--- src/rtl/mips_pkg.sv ---
// Shared pipeline-control definitions: register index type, the zero register
// and the MUL/DIV tracker state encoding.
package mips_pkg;

   localparam int REG_W = 5;

   typedef logic [REG_W-1:0] reg_idx_t;

   localparam reg_idx_t REG_ZERO = 5'd0;

   typedef enum logic [0:0] {
      IDLE = 1'b0,
      BUSY = 1'b1
   } muldiv_state_t;

   // A dependency exists only on a real destination; $zero never carries data.
   function automatic logic reg_match(input reg_idx_t r, input reg_idx_t d);
      return (d != REG_ZERO) && (d == r);
   endfunction

endpackage

--- src/rtl/hazard_unit_if.sv ---
// Pipeline <-> hazard unit signal bundle. The pipeline side is the master,
// the hazard unit is the slave.
interface hazard_unit_if
   import mips_pkg::*;
#(
   parameter int PERF_W = 32
);
   reg_idx_t          RS_ID;
   reg_idx_t          RT_ID;
   logic              UsesRT_ID;
   logic              Branch_ID;
   logic              Taken_ID;
   logic              Jump_ID;
   logic              HiLo_ID;
   logic              RegWrite_EX;
   logic              MemRead_EX;
   reg_idx_t          wrReg_EX;
   logic              MemRead_MEM;
   reg_idx_t          wrReg_MEM;
   logic              MulDiv_Start_EX;
   logic              Stall_IF;
   logic              Stall_ID;
   logic              Flush_EX;
   logic              Flush_ID;
   logic              MulDiv_Busy;
   logic [PERF_W-1:0] Stall_Count;

   modport master (
      output RS_ID, RT_ID, UsesRT_ID, Branch_ID, Taken_ID, Jump_ID, HiLo_ID,
             RegWrite_EX, MemRead_EX, wrReg_EX, MemRead_MEM, wrReg_MEM,
             MulDiv_Start_EX,
      input  Stall_IF, Stall_ID, Flush_EX, Flush_ID, MulDiv_Busy, Stall_Count
   );

   modport slave (
      input  RS_ID, RT_ID, UsesRT_ID, Branch_ID, Taken_ID, Jump_ID, HiLo_ID,
             RegWrite_EX, MemRead_EX, wrReg_EX, MemRead_MEM, wrReg_MEM,
             MulDiv_Start_EX,
      output Stall_IF, Stall_ID, Flush_EX, Flush_ID, MulDiv_Busy, Stall_Count
   );

endinterface

--- src/rtl/muldiv_busy_tracker.sv ---
// Tracks how long a multi-cycle MUL/DIV keeps HI/LO occupied after issue.
// busy is high for exactly CYCLES cycles, starting the cycle after start.
module muldiv_busy_tracker
   import mips_pkg::*;
#(
   parameter int CYCLES = 32
) (
   input  logic clk,
   input  logic rst_n,
   input  logic start,
   output logic busy
);

   localparam int CW = $clog2(CYCLES + 1);

   muldiv_state_t state_r;
   logic [CW-1:0] cnt_r;

   // Occupancy FSM; a start while already busy is ignored and never reloads.
   always_ff @(posedge clk or negedge rst_n) begin
      if (!rst_n) begin
         state_r <= IDLE;
         cnt_r   <= {CW{1'b0}};
         busy    <= 1'b0;
      end else begin
         case (state_r)
            IDLE: begin
               if (start) begin
                  state_r <= BUSY;
                  cnt_r   <= CW'(CYCLES - 1);
                  busy    <= 1'b1;
               end else begin
                  state_r <= IDLE;
                  cnt_r   <= cnt_r;
                  busy    <= 1'b0;
               end
            end
            BUSY: begin
               if (cnt_r == {CW{1'b0}}) begin
                  state_r <= IDLE;
                  cnt_r   <= cnt_r;
                  busy    <= 1'b0;
               end else begin
                  state_r <= BUSY;
                  cnt_r   <= cnt_r - CW'(1);
                  busy    <= 1'b1;
               end
            end
            default: begin
               state_r <= IDLE;
               cnt_r   <= {CW{1'b0}};
               busy    <= 1'b0;
            end
         endcase
      end
   end

endmodule

--- src/rtl/hazard_unit.sv ---
// Resolves hazards the EX forwarding network cannot: load-use, ID-stage branch
// operands and HI/LO access during a multi-cycle MUL/DIV.
module hazard_unit
   import mips_pkg::*;
#(
   parameter int MULDIV_CYCLES = 32,
   parameter int PERF_W        = 32
) (
   input logic         clk,
   input logic         rst_n,
   hazard_unit_if.slave hif
);

   logic              rt_used_s;
   logic              ex_hit_s;
   logic              mem_hit_s;
   logic              load_use_s;
   logic              branch_haz_s;
   logic              hilo_haz_s;
   logic              stall_s;
   logic              busy_s;
   logic [PERF_W-1:0] stall_count_r;

   muldiv_busy_tracker #(
      .CYCLES (MULDIV_CYCLES)
   ) u_tracker (
      .clk   (clk),
      .rst_n (rst_n),
      .start (hif.MulDiv_Start_EX),
      .busy  (busy_s)
   );

   // Hazard detection; branches compare both operands in ID, so rt always counts.
   always_comb begin
      rt_used_s    = hif.UsesRT_ID | hif.Branch_ID;
      ex_hit_s     = reg_match(hif.RS_ID, hif.wrReg_EX)
                   | (rt_used_s & reg_match(hif.RT_ID, hif.wrReg_EX));
      mem_hit_s    = reg_match(hif.RS_ID, hif.wrReg_MEM)
                   | (rt_used_s & reg_match(hif.RT_ID, hif.wrReg_MEM));
      load_use_s   = hif.MemRead_EX & ex_hit_s;
      branch_haz_s = hif.Branch_ID & ((hif.RegWrite_EX & ex_hit_s)
                                    | (hif.MemRead_MEM & mem_hit_s));
      hilo_haz_s   = hif.HiLo_ID & (hif.MulDiv_Start_EX | busy_s);
      stall_s      = load_use_s | branch_haz_s | hilo_haz_s;
   end

   // Stall cycle counter, pinned at all-ones once reached.
   always_ff @(posedge clk or negedge rst_n) begin
      if (!rst_n) begin
         stall_count_r <= {PERF_W{1'b0}};
      end else if (stall_s && (stall_count_r != {PERF_W{1'b1}})) begin
         stall_count_r <= stall_count_r + PERF_W'(1);
      end else begin
         stall_count_r <= stall_count_r;
      end
   end

   // A stalled branch must not be flushed until its operands are ready.
   assign hif.Stall_IF    = stall_s;
   assign hif.Stall_ID    = stall_s;
   assign hif.Flush_EX    = stall_s;
   assign hif.Flush_ID    = (hif.Taken_ID | hif.Jump_ID) & ~stall_s;
   assign hif.MulDiv_Busy = busy_s;
   assign hif.Stall_Count = stall_count_r;

endmodule
--- src/flat_wrapper.sv ---
// flat-port wrapper written by rule: the top's interface ports become plain ports
module hazard_unit_flat import mips_pkg::*;
#(
   parameter int MULDIV_CYCLES = 32,
   parameter int PERF_W        = 32
)
  (clk, rst_n, hif_RS_ID, hif_RT_ID, hif_UsesRT_ID, hif_Branch_ID, hif_Taken_ID, hif_Jump_ID, hif_HiLo_ID, hif_RegWrite_EX, hif_MemRead_EX, hif_wrReg_EX, hif_MemRead_MEM, hif_wrReg_MEM, hif_MulDiv_Start_EX, hif_Stall_IF, hif_Stall_ID, hif_Flush_EX, hif_Flush_ID, hif_MulDiv_Busy, hif_Stall_Count);
  hazard_unit_if #(.PERF_W(PERF_W)) hif_i ();
  input logic clk;
  input logic rst_n;
  input wire logic [$bits(hif_i.RS_ID)-1:0] hif_RS_ID;
  input wire logic [$bits(hif_i.RT_ID)-1:0] hif_RT_ID;
  input wire logic [$bits(hif_i.UsesRT_ID)-1:0] hif_UsesRT_ID;
  input wire logic [$bits(hif_i.Branch_ID)-1:0] hif_Branch_ID;
  input wire logic [$bits(hif_i.Taken_ID)-1:0] hif_Taken_ID;
  input wire logic [$bits(hif_i.Jump_ID)-1:0] hif_Jump_ID;
  input wire logic [$bits(hif_i.HiLo_ID)-1:0] hif_HiLo_ID;
  input wire logic [$bits(hif_i.RegWrite_EX)-1:0] hif_RegWrite_EX;
  input wire logic [$bits(hif_i.MemRead_EX)-1:0] hif_MemRead_EX;
  input wire logic [$bits(hif_i.wrReg_EX)-1:0] hif_wrReg_EX;
  input wire logic [$bits(hif_i.MemRead_MEM)-1:0] hif_MemRead_MEM;
  input wire logic [$bits(hif_i.wrReg_MEM)-1:0] hif_wrReg_MEM;
  input wire logic [$bits(hif_i.MulDiv_Start_EX)-1:0] hif_MulDiv_Start_EX;
  output wire logic [$bits(hif_i.Stall_IF)-1:0] hif_Stall_IF;
  output wire logic [$bits(hif_i.Stall_ID)-1:0] hif_Stall_ID;
  output wire logic [$bits(hif_i.Flush_EX)-1:0] hif_Flush_EX;
  output wire logic [$bits(hif_i.Flush_ID)-1:0] hif_Flush_ID;
  output wire logic [$bits(hif_i.MulDiv_Busy)-1:0] hif_MulDiv_Busy;
  output wire logic [$bits(hif_i.Stall_Count)-1:0] hif_Stall_Count;
  assign hif_i.RS_ID = hif_RS_ID;
  assign hif_i.RT_ID = hif_RT_ID;
  assign hif_i.UsesRT_ID = hif_UsesRT_ID;
  assign hif_i.Branch_ID = hif_Branch_ID;
  assign hif_i.Taken_ID = hif_Taken_ID;
  assign hif_i.Jump_ID = hif_Jump_ID;
  assign hif_i.HiLo_ID = hif_HiLo_ID;
  assign hif_i.RegWrite_EX = hif_RegWrite_EX;
  assign hif_i.MemRead_EX = hif_MemRead_EX;
  assign hif_i.wrReg_EX = hif_wrReg_EX;
  assign hif_i.MemRead_MEM = hif_MemRead_MEM;
  assign hif_i.wrReg_MEM = hif_wrReg_MEM;
  assign hif_i.MulDiv_Start_EX = hif_MulDiv_Start_EX;
  assign hif_Stall_IF = hif_i.Stall_IF;
  assign hif_Stall_ID = hif_i.Stall_ID;
  assign hif_Flush_EX = hif_i.Flush_EX;
  assign hif_Flush_ID = hif_i.Flush_ID;
  assign hif_MulDiv_Busy = hif_i.MulDiv_Busy;
  assign hif_Stall_Count = hif_i.Stall_Count;
  hazard_unit #(.MULDIV_CYCLES(MULDIV_CYCLES), .PERF_W(PERF_W)) u_core (.clk(clk), .rst_n(rst_n), .hif(hif_i));
endmodule
--- config.mk ---
export PLATFORM = ihp-sg13g2
export DESIGN_NAME = hazard_unit_flat
export DESIGN_NICKNAME = d
export VERILOG_FILES = /design/src/rtl/mips_pkg.sv /design/src/rtl/hazard_unit_if.sv /design/src/rtl/muldiv_busy_tracker.sv /design/src/rtl/hazard_unit.sv /design/src/flat_wrapper.sv
export SDC_FILE = /design/constraint.sdc
export NUM_CORES = 1
export LEC_CHECK = 0
export BUFFER_PORTS_ARGS = -buffer_cell sg13g2_buf_2
export CAP_MARGIN = 20
export CORE_MARGIN = 20
export CORE_UTILIZATION = 48
export DETAILED_ROUTE_END_ITERATION = 7
export PLACE_DENSITY = 0.78
export SYNTH_ARGS = -nofsm -noshare
export SYNTH_HDL_FRONTEND = slang
export SYNTH_SLANG_ARGS = --single-unit
--- constraint.sdc ---
create_clock -name clk -period 1.3 [get_ports clk]
set_input_delay 0.13 -clock clk [delete_from_list [all_inputs] [get_ports clk]]
set_output_delay 0.13 -clock clk [all_outputs]
set_load 0.005 [all_outputs]
==> results of run 1 <==
## metrics by stage
stage | util | std cells | hold WS (ns) | area, µm² | worst slack, ns
2_1_floorplan | - | 224 | 0.227 | 3940 | -0.0396
5_1_grt | 0.695 | 382 | 0.141 | 5420 | -0.208
6_report | 0.695 | 382 | 0.126 | 5420 | -0.133
3_3_place_gp | 0.640 | 354 | 0.270 | 4990 | -0.0890
3_5_place_dp | 0.640 | 354 | 0.281 | 4990 | -0.138
4_1_cts | 0.685 | 380 | 0.129 | 5350 | -0.108
## cell families (layout without fill, tap and decap cells)
logic type | count (synthesis) | count (layout) | synth area share
muxes | 3 | 3 | 0.0139
AOI/OAI and AO/OA | 16 | 16 | 0.0399
DFF | 39 | 39 | 0.489
buffers and inverters | 24 | 182 | 0.0436
xor gates and xnor gates | 49 | 49 | 0.182
and+or+nand+nor | 93 | 93 | 0.232
## sequential cells by signal, indices dropped and copies added, names as in the netlist
signal,cells
u_core.hif.Stall_Count,32
u_core.u_tracker.cnt_r,6
u_core.u_tracker.state_r,1
## routing by layer
layer | vias to the layer above | part of all wire | GRT usage
Metal2 | 900 | 0.58 | 0.191
Metal3 | 20 | 0.40 | 0.102
Metal5 | - | 0.0017 | 0
Metal1 | 1095 | - | -
Metal4 | 2 | 0.015 | 0.000827
## final cells by class
type                    instances  area, µm²  share of cell area
clock buffers                  15        174              0.0321
clock inverters                 1       5.44             0.00100
inverters                      20        109              0.0201
multi-input cells             161       1970               0.362
flip-flops and latches         39       1920               0.354
repair buffers                146       1250               0.231
## synth_stat cells, drive strengths merged
| library cell | n |
|---|---|
| xnor2 | 20 |
| or3 | 1 |
| nor2b | 1 |
| and3 | 1 |
| dfrbpq | 39 |
| nor2 | 20 |
| a22oi | 1 |
| nand2b | 7 |
| a21oi | 5 |
| nand2 | 11 |
| a21o | 1 |
| nor3 | 20 |
| and2 | 3 |
| a221oi | 1 |
| and4 | 3 |
| xor2 | 29 |
| inv | 20 |
| nor4 | 6 |
| o21ai | 8 |
| nand3 | 9 |
| buf | 4 |
| nand4 | 8 |
| mux2 | 3 |
| or2 | 3 |
## power by group through the flow
| stage | sequential [W] | combinational (W) | clock [W] |
|---|---|---|---|
| 6_report | 0.00202 | 0.000846 | 0.000594 |
| 5_1_grt | 0.00204 | 0.000942 | 0.000648 |
| 4_1_cts | 0.00202 | 0.000832 | 0.000600 |
| 3_5_place_dp | 0.00204 | 0.000800 | 0 |
| 3_3_place_gp | 0.00203 | 0.000771 | 0 |
| 2_1_floorplan | 0.00206 | 0.000388 | 0 |
## repair_timing
| item | 4_1_cts | 5_1_grt |
|---|---|---|
| setup buffers | 10 | 2 |
| endpoints found under the hold margin | 0 | 0 |
| pin swaps | 11 | 13 |
| resized for setup | 18 | 8 |
| endpoints found under the setup margin | 33 | 36 |
| hold buffers | 0 | 0 |
## worst register-to-register path: cells and delay by family, from the launching register on
family,cells,stage delay [ns]
and+or+nand+nor,6,0.65
buffers and inverters,3,0.33
DFF,1,0.19
xor gates and xnor gates,1,0.12
## worst paths after layout
| kind | startpoint | endpoint | slack (ns) | cells past startpoint |
|---|---|---|---|---|
| min in group asynchronous | rst_n | u_core.hif.Stall_Count[11]$_DFFE_PN0P_ | 0.15 | 1 |
| worst min-delay path | hif_MulDiv_Start_EX | u_core.u_tracker.cnt_r[3]$_DFFE_PN0P_ | 0.13 | 3 |
| worst min register to register | u_core.u_tracker.cnt_r[5]$_DFFE_PN0P_ | u_core.u_tracker.cnt_r[5]$_DFFE_PN0P_ | 0.29 | 2 |
| worst max-delay path | u_core.hif.Stall_Count[3]$_DFFE_PN0P_ | u_core.hif.Stall_Count[21]$_DFFE_PN0P_ | -0.13 | 10 |
| max in group asynchronous | rst_n | u_core.hif.Stall_Count[5]$_DFFE_PN0P_ | 0.85 | 2 |
| worst max register to register | u_core.hif.Stall_Count[3]$_DFFE_PN0P_ | u_core.hif.Stall_Count[21]$_DFFE_PN0P_ | -0.13 | 10 |
==> flow_summary.ini, run 1 <==
[power]
power.share.clock = 0.172
finalPower_w = 0.00346
sw_frac_of_total = 0.231
internal-power_w = 0.00266
cellPowerDensity_mw_per_mm2 = 638
power_frac_comb = 0.244
vdd_drop_max_mv = 7.11
p_sw_w = 0.000800
p_leak_nw = 180
power_frac_seq = 0.584

[sta]
finalSetupViolCount = 36
worstMarginPinSlew_ns = 0.269
setup_ws_ns = -0.133
period_needed_ns = 1.43
slew_headroom = 0.893
fin_skew_ns = 0.00860
drv_fanout = 0
rsz0062_at_grt = true
fmax_mhz = 698
final_hold_viol_count = 0
finalCritPeriodShare = 1.10
setup_tns_ns = -2.82
slew_violations = 0

[route]
metal2_length_um = 5020
drtIter0Drc = 108
first_pass_iters = 4
wire_per_inst_um = 22.7
route.metal3.wl_um = 3510
viasPerCell = 5.28
ant_nets = 0
routed_wl_um = 8670
drcViolationCount = 0
wl_metal4_um = 127
vias = 2017

[setup_path]
crit_path_start_kind = register
cp_slowest_cell = dfrbpq_2
required_ns = 1.39
max_stage_delay_ns = 0.19
crit_chain = nand4_1 > nor3_2 > buf_2 > nand2_2 > nor3_2 > buf_2 > nand2_2 > buf_1 > nor3_2 > xnor2_1
cp.arrival_ns = 1.52
path_common_cell = nor3_2
critPathTopFamily = simple AND/OR/NAND/NOR gates
critPathMaxFanout = 4
critPathKind = reg2reg
critPathBufInv = 3
crit_path_end_kind = register

[cts]
h-tree-depth = 3
clk_path_buf_depth = 2
path_clk_slew_ns = 0.05
cts_buffers = 9
cts_root_buf = buf_4
cts_tree = built
cts.sinks = 39
clk_latency_ns = 0.22

[global_routing]
grt_max_degree = 9
grt_pass1_wl_um = 13600
antenna_found_initial = 0
grt_pass1_vias = 2119
grtUsageTotal = 0.0703
grt.overflow.total = 0

[floorplan]
rows = 23
start_util = 0.501
die_area_mm2 = 0.0170
die_x_um = 130
die_h_um = 130
io_pins = 68
tapcell.inserted = 0
fp.coreArea_mm2 = 0.00780

[layout]
layout_commonest_cell = buf_2
drive_above_1_share = 0.335
final_cell_mix = buf_2, buf_1, dfrbpq_1
diodes = 0
fin_nets = 408
syn_to_final_growth_pct = 38.8
n_fill_cell = 388

[placement]
globalplace.congestion = 0.586
io_buffers = 67
dp_hpwl_um = 6870

[synthesis]
synth_seq_cells = 39
synth_top_area_frac = 0.489
syn_avg_cell_area_um2 = 17.4
yosysSeqAreaShare = 0.489
synth_cell_types = 28
syn_area_mm2 = 0.00391
yosys.area.top_type = dfrbpq_1
syn_inst = 224
ys_warn_count = 1
netlist_top_cells_area = dfrbpq_1, xor2_1, xnor2_1
syn-num-nets = 255

[outcome]
status = finished, violations left
violations = negative setup slack

[run]
cap_violations = 0

[hold_path]
hp-class = in2reg
Power figures use the tool's default switching activity.
==> run 2: changes to the inputs <==
CORE_UTILIZATION = 40   (was 48)
PLACE_DENSITY = 0.67   (was 0.78)
TNS_END_PERCENT = 20   (was unset)
==> run 2 against run 1 <==
Die area up 14%. Power is 2.0% lower. Cell count down 4.5%. Sequential share of layout area up 1.5 points. Clock-buffer cell count did not move. Hold slack worse by 0.0021 ns. First-iteration DRC count is 28% lower. Global-route usage decreased by 1.2 points. Combinational power decreased by 7.4%. Critical endpoint is now u_core.hif.Stall_Count[26]$_DFFE_PN0P_. Register-to-register slack better by 0.05 ns. Worst setup slack improved by 0.048 ns. The run still ends with negative setup slack unresolved. Critical path type unchanged. Largest power group unchanged.
==> flow_summary.ini, run 2 (same netlist as run 1, synthesis figures left out) <==
[cts]
clk_path_buf_depth = 2
cts_root_buf = buf_4
cts_tree = built
cts.hold.buffers_added = 0
path_clk_slew_ns = 0.04
clk_latency_ns = 0.22
h-tree-depth = 3
cts.sinks = 39
cts_buffers = 9

[hold_path]
whs_path_depth = 3
hp-class = in2reg

[placement]
globalplace.congestion = 0.596
dp_hpwl_um = 6580
dpl_cell_area_mm2 = 0.00494
io_buffers = 67

[setup_path]
cp_slowest_cell = nand4_1
critPathMaxFanout = 6
crit_chain = nand4_1 > nor3_2 > nand4_1 > or3_1 > o21ai_1 > buf_2 > nor2_1 > xor2_1
crit_path_end_kind = register
crit_path_start_kind = register
cp.arrival_ns = 1.49
critPathKind = reg2reg
max_stage_delay_ns = 0.20
required_ns = 1.41
reg2reg_depth = 8
path_common_cell = nand4_1

[run]
cap_violations = 0

[global_routing]
grt.overflow.total = 0
grtUsageTotal = 0.0581
antenna_found_initial = 0
grt_pass1_wl_um = 12500
grt_pass1_vias = 2047
grt_max_degree = 9

[layout]
final_cell_mix = buf_2, buf_1, dfrbpq_1
diodes = 0
fin_nets = 391
final_area_mm2 = 0.00521
syn_to_final_growth_pct = 33.2
layout_commonest_cell = buf_2
largest_reg_flops = 32
drive_above_1_share = 0.310

[sta]
slew_headroom = 0.913
setup_ws_ns = -0.0850
finalSetupViolCount = 31
rsz0062_at_grt = true
fin_skew_ns = 0.00569
final_hold_viol_count = 0
finalCritPeriodShare = 1.07
period_needed_ns = 1.38
timing.hold.ws_ns = 0.124
drv_fanout = 0
slew_violations = 0
fmax_mhz = 722
worstMarginPinSlew_ns = 0.218

[route]
viasPerCell = 5.24
drcViolationCount = 0
ant_nets = 0
first_pass_iters = 4
vias = 1912
drtIter0Drc = 78
routed_wl_um = 8030
wire_per_inst_um = 22.0

[power]
cellPowerDensity_mw_per_mm2 = 652
p_leak_nw = 283
vdd_drop_max_mv = 18.4

[floorplan]
die_x_um = 139
tapcell.inserted = 0
fp.coreArea_mm2 = 0.00930
rows = 25
io_pins = 68
die_area_mm2 = 0.0193
die_h_um = 139
start_util = 0.420

[outcome]
violations = negative setup slack
status = finished, violations left
-- run 2: cell count changes in the layout (fill, tap and decap cells not counted), moves of 2 or more --
cell / delta
nor3_1: +5
buf_4: +2
nor2_2: -6
buf_1: -13
buf_2: -4
nor2_1: +6
nor3_2: -5
buf_8: -2
-- run 2: critical path, delay by kind of cell (launching register included) --
kind                      cells  cell delay [ns]
and+or+nand+nor               5             0.70
buffers and inverters         1             0.19
AOI/OAI and AO/OA             1             0.10
DFF                           1             0.19
xor gates and xnor gates      1             0.09
-- run 2: layer usage --
metal | part of all wire | wire length [µm] | track usage
Metal3 | 0.47 | 3790 | 0.101
Metal4 | 0.013 | 108 | 0
Metal2 | 0.51 | 4130 | 0.135
Metal5 | 0 | 0 | 0
-- run 2: report_power, final --
group          switching (W)  internal, W
registers          0.0000986      0.00192
logic               0.000377     0.000406
clock network       0.000279     0.000308
-- run 2: cell type report --
cell class                 instances  area [µm²]
fill                             524        4090
sequential                        39        1920
multi-input combinational        161        1890
timing repair buffer             129        1100
clock buffer                      15         174
inverter                          20         111
clock inverter                     1        5.44
-- run 2: timing repair --
action,4_1_cts,5_1_grt
gates resized for setup,7,8
pin swaps,4,5
setup endpoints to repair,35,36
cloned,0,0
setup buffers,1,1
-- run 2: worst paths after layout --
kind | startpoint | end | slack (ns)
min in group asynchronous | rst_n | u_core.hif.Stall_Count[18]$_DFFE_PN0P_ | 0.15
worst min register to register | u_core.hif.Stall_Count[28]$_DFFE_PN0P_ | u_core.hif.Stall_Count[28]$_DFFE_PN0P_ | 0.29
max in group asynchronous | rst_n | u_core.hif.Stall_Count[1]$_DFFE_PN0P_ | 0.79
worst max register to register | u_core.hif.Stall_Count[0]$_DFFE_PN0P_ | u_core.hif.Stall_Count[26]$_DFFE_PN0P_ | -0.08
worst min-delay path | hif_MulDiv_Start_EX | u_core.u_tracker.cnt_r[3]$_DFFE_PN0P_ | 0.12
worst max-delay path | u_core.hif.Stall_Count[0]$_DFFE_PN0P_ | u_core.hif.Stall_Count[26]$_DFFE_PN0P_ | -0.08
-- run 2: stage by stage --
step	util	power [W]	TNS [ns]	std cells	setup WS, ns
5_1_grt	0.560	0.00357	-5.12	365	-0.190
4_1_cts	0.555	0.00342	-1.66	364	-0.0848
6_report	0.560	0.00339	-1.66	365	-0.0850
3_3_place_gp	0.531	0.00281	-2.73	347	-0.147
3_5_place_dp	0.531	0.00282	-2.98	347	-0.176
2_1_floorplan	-	0.00244	-0.511	224	-0.0397
==> run 3: changes to the inputs <==
PLACE_DENSITY = unset   (was 0.67)
clock period = 1.6 ns   (was 1.3 ns; I/O delays follow)
==> run 3 against run 2 <==
The flow now finishes without violations. Cell area fell by 8.7%. Worst setup slack improved by 0.23 ns. Global-route usage fell by 0.12 points. Power fell by 23%. Wire length fell by 3.6%. Clock power fell by 29%. Non-clock buffer count fell by 42. Via count fell by 9.2%. Largest cell class unchanged.
==> flow_summary.ini, run 3 (same netlist as run 1, synthesis figures left out) <==
[outcome]
status = complete, no violations

[cts]
cts_root_buf = buf_4
cts_buffers = 9
clk_latency_ns = 0.23
cts.sinks = 39
path_clk_slew_ns = 0.04
clk_path_buf_depth = 2
h-tree-depth = 3
cts_tree = built
cts.hold.buffers_added = 0

[floorplan]
die_x_um = 139
io_pins = 68
fp.coreArea_mm2 = 0.00930
die_area_mm2 = 0.0193
rows = 25
die_h_um = 139
tapcell.inserted = 0
start_util = 0.420

[setup_path]
critPathKind = reg2reg
cp.arrival_ns = 1.57
cp_slowest_cell = dfrbpq_1
crit_path_end_kind = register
max_stage_delay_ns = 0.23
reg2reg_from = u_core.hif.Stall_Count[5]$_DFFE_PN0P_
critPathMaxFanout = 4
r2r-end = u_core.hif.Stall_Count[30]$_DFFE_PN0P_
reg2reg_depth = 8
ff2ff_setup_slack_ns = 0.14
required_ns = 1.71
crit_path_start_kind = register
path_common_cell = nor3_2
crit_chain = nand4_1 > nor3_2 > buf_1 > nand2_2 > nor3_2 > nand3_1 > nor3_2 > mux2_1

[global_routing]
grtUsageTotal = 0.0568
grt_pass1_vias = 1889
antenna_found_initial = 0
grt.overflow.total = 0
grt_max_degree = 9
grt_pass1_wl_um = 12000

[route]
first_pass_iters = 4
vias = 1736
viasPerCell = 5.48
drtIter0Drc = 76
routed_wl_um = 7740
wire_per_inst_um = 24.4
ant_nets = 0
drcViolationCount = 0

[layout]
diodes = 0
layout_commonest_cell = buf_2
syn_to_final_growth_pct = 21.6
drive_above_1_share = 0.287
final_cell_mix = buf_2, dfrbpq_1, xor2_1
seq_area_mm2 = 0.00191
fin_nets = 349
fin_util = 0.511
largest_reg_flops = 32
multiInputGateArea_mm2 = 0.00183
n_fill_cell = 549

[sta]
drv_fanout = 0
worstMarginPinSlew_ns = 0.227
finalCritPeriodShare = 0.912
period_needed_ns = 1.46
fmax_mhz = 686
setup_ws_ns = 0.141
timing.hold.ws_ns = 0.145
setup_tns_ns = 0
slew_violations = 0
finalSetupViolCount = 0
fin_skew_ns = 0.00434
rsz0062_at_grt = true
slew_headroom = 0.910
final_hold_viol_count = 0

[run]
cap_violations = 0

[placement]
io_buffers = 67
globalplace.congestion = 0.595
dp_hpwl_um = 6400
dp_slack_ns = 0.00923

[power]
cellPowerDensity_mw_per_mm2 = 550
vdd_drop_max_mv = 6.48
finalPower_w = 0.00261
p_leak_nw = 306

[hold_path]
min_to = u_core.u_tracker.cnt_r[3]$_DFFE_PN0P_
min_from = hif_MulDiv_Start_EX
hp-class = in2reg
whs_path_depth = 3
-- run 3: cell types whose count changed in the layout (fill, tap and decap cells not counted), moves of 3 or more --
| cell | delta |
|---|---|
| buf_1 | -42 |
| buf_2 | -4 |
| dfrbpq_1 | +6 |
| dfrbpq_2 | -6 |
| nor2_1 | +3 |
| nor2_2 | -3 |
| nor3_1 | +4 |
| nor3_2 | -4 |
-- run 3: layer usage --
metal / wire length, µm / GRT usage / vias up / part of all wire
Metal5: 0 / 0 / - / 0
Metal3: 3770 / 0.0976 / 8 / 0.49
Metal2: 3920 / 0.134 / 764 / 0.51
Metal4: 47 / 0 / 0 / 0.0061
Metal1: - / - / 964 / -
-- run 3: report_power, final --
group / internal [W] / switching (W)
Combinational: 0.000283 / 0.000255
Clock: 0.000208 / 0.000211
Sequential: 0.00155 / 0.000102
Total: 0.00205 / 0.000568
-- run 3: how the worst max path moves through the flow --
stage | start | to | cells past startpoint
final | u_core.hif.Stall_Count[5]$_DFFE_PN0P_ | u_core.hif.Stall_Count[30]$_DFFE_PN0P_ | 8
after global routing | u_core.hif.Stall_Count[8]$_DFFE_PN0P_ | u_core.hif.Stall_Count[26]$_DFFE_PN0P_ | 9
after CTS | u_core.hif.Stall_Count[12]$_DFFE_PN0P_ | u_core.hif.Stall_Count[8]$_DFFE_PN0P_ | 8
after detailed placement | hif_wrReg_EX[1] | u_core.hif.Stall_Count[8]$_DFFE_PN0P_ | 9
after global placement | hif_wrReg_EX[1] | u_core.hif.Stall_Count[8]$_DFFE_PN0P_ | 9
after floorplan | u_core.hif.Stall_Count[11]$_DFFE_PN0P_ | u_core.hif.Stall_Count[10]$_DFFE_PN0P_ | 8
-- run 3: stage by stage --
stage / instances / cell area, µm²
final: 317 / 4750
after global routing: 317 / 4750
after CTS: 317 / 4740
after detailed placement: 307 / 4600
after global placement: 307 / 4600
after floorplan: 224 / 3910
-- run 3: worst max-delay path, delay by kind of cell (launching register included) --
| kind | cells | cell delay, ns |
|---|---|---|
| and+or+nand+nor | 6 | 0.81 |
| DFF | 1 | 0.23 |
| muxes | 1 | 0.17 |
| buffers and inverters | 1 | 0.14 |
-- run 3: area by class of cell --
class                           instances  area share
Sequential cell                        39       0.402
Multi-Input combinational cell        161       0.385
Timing Repair Buffer                   87       0.161
Clock inverter                          1     0.00115
Inverter                               20      0.0229
Clock buffer                            9      0.0275
-- run 3: what timing repair did --
action | CTS | global route
gates resized for setup | 0 | 3
setup buffers | 0 | 0
endpoints found under the setup margin | 0 | 18
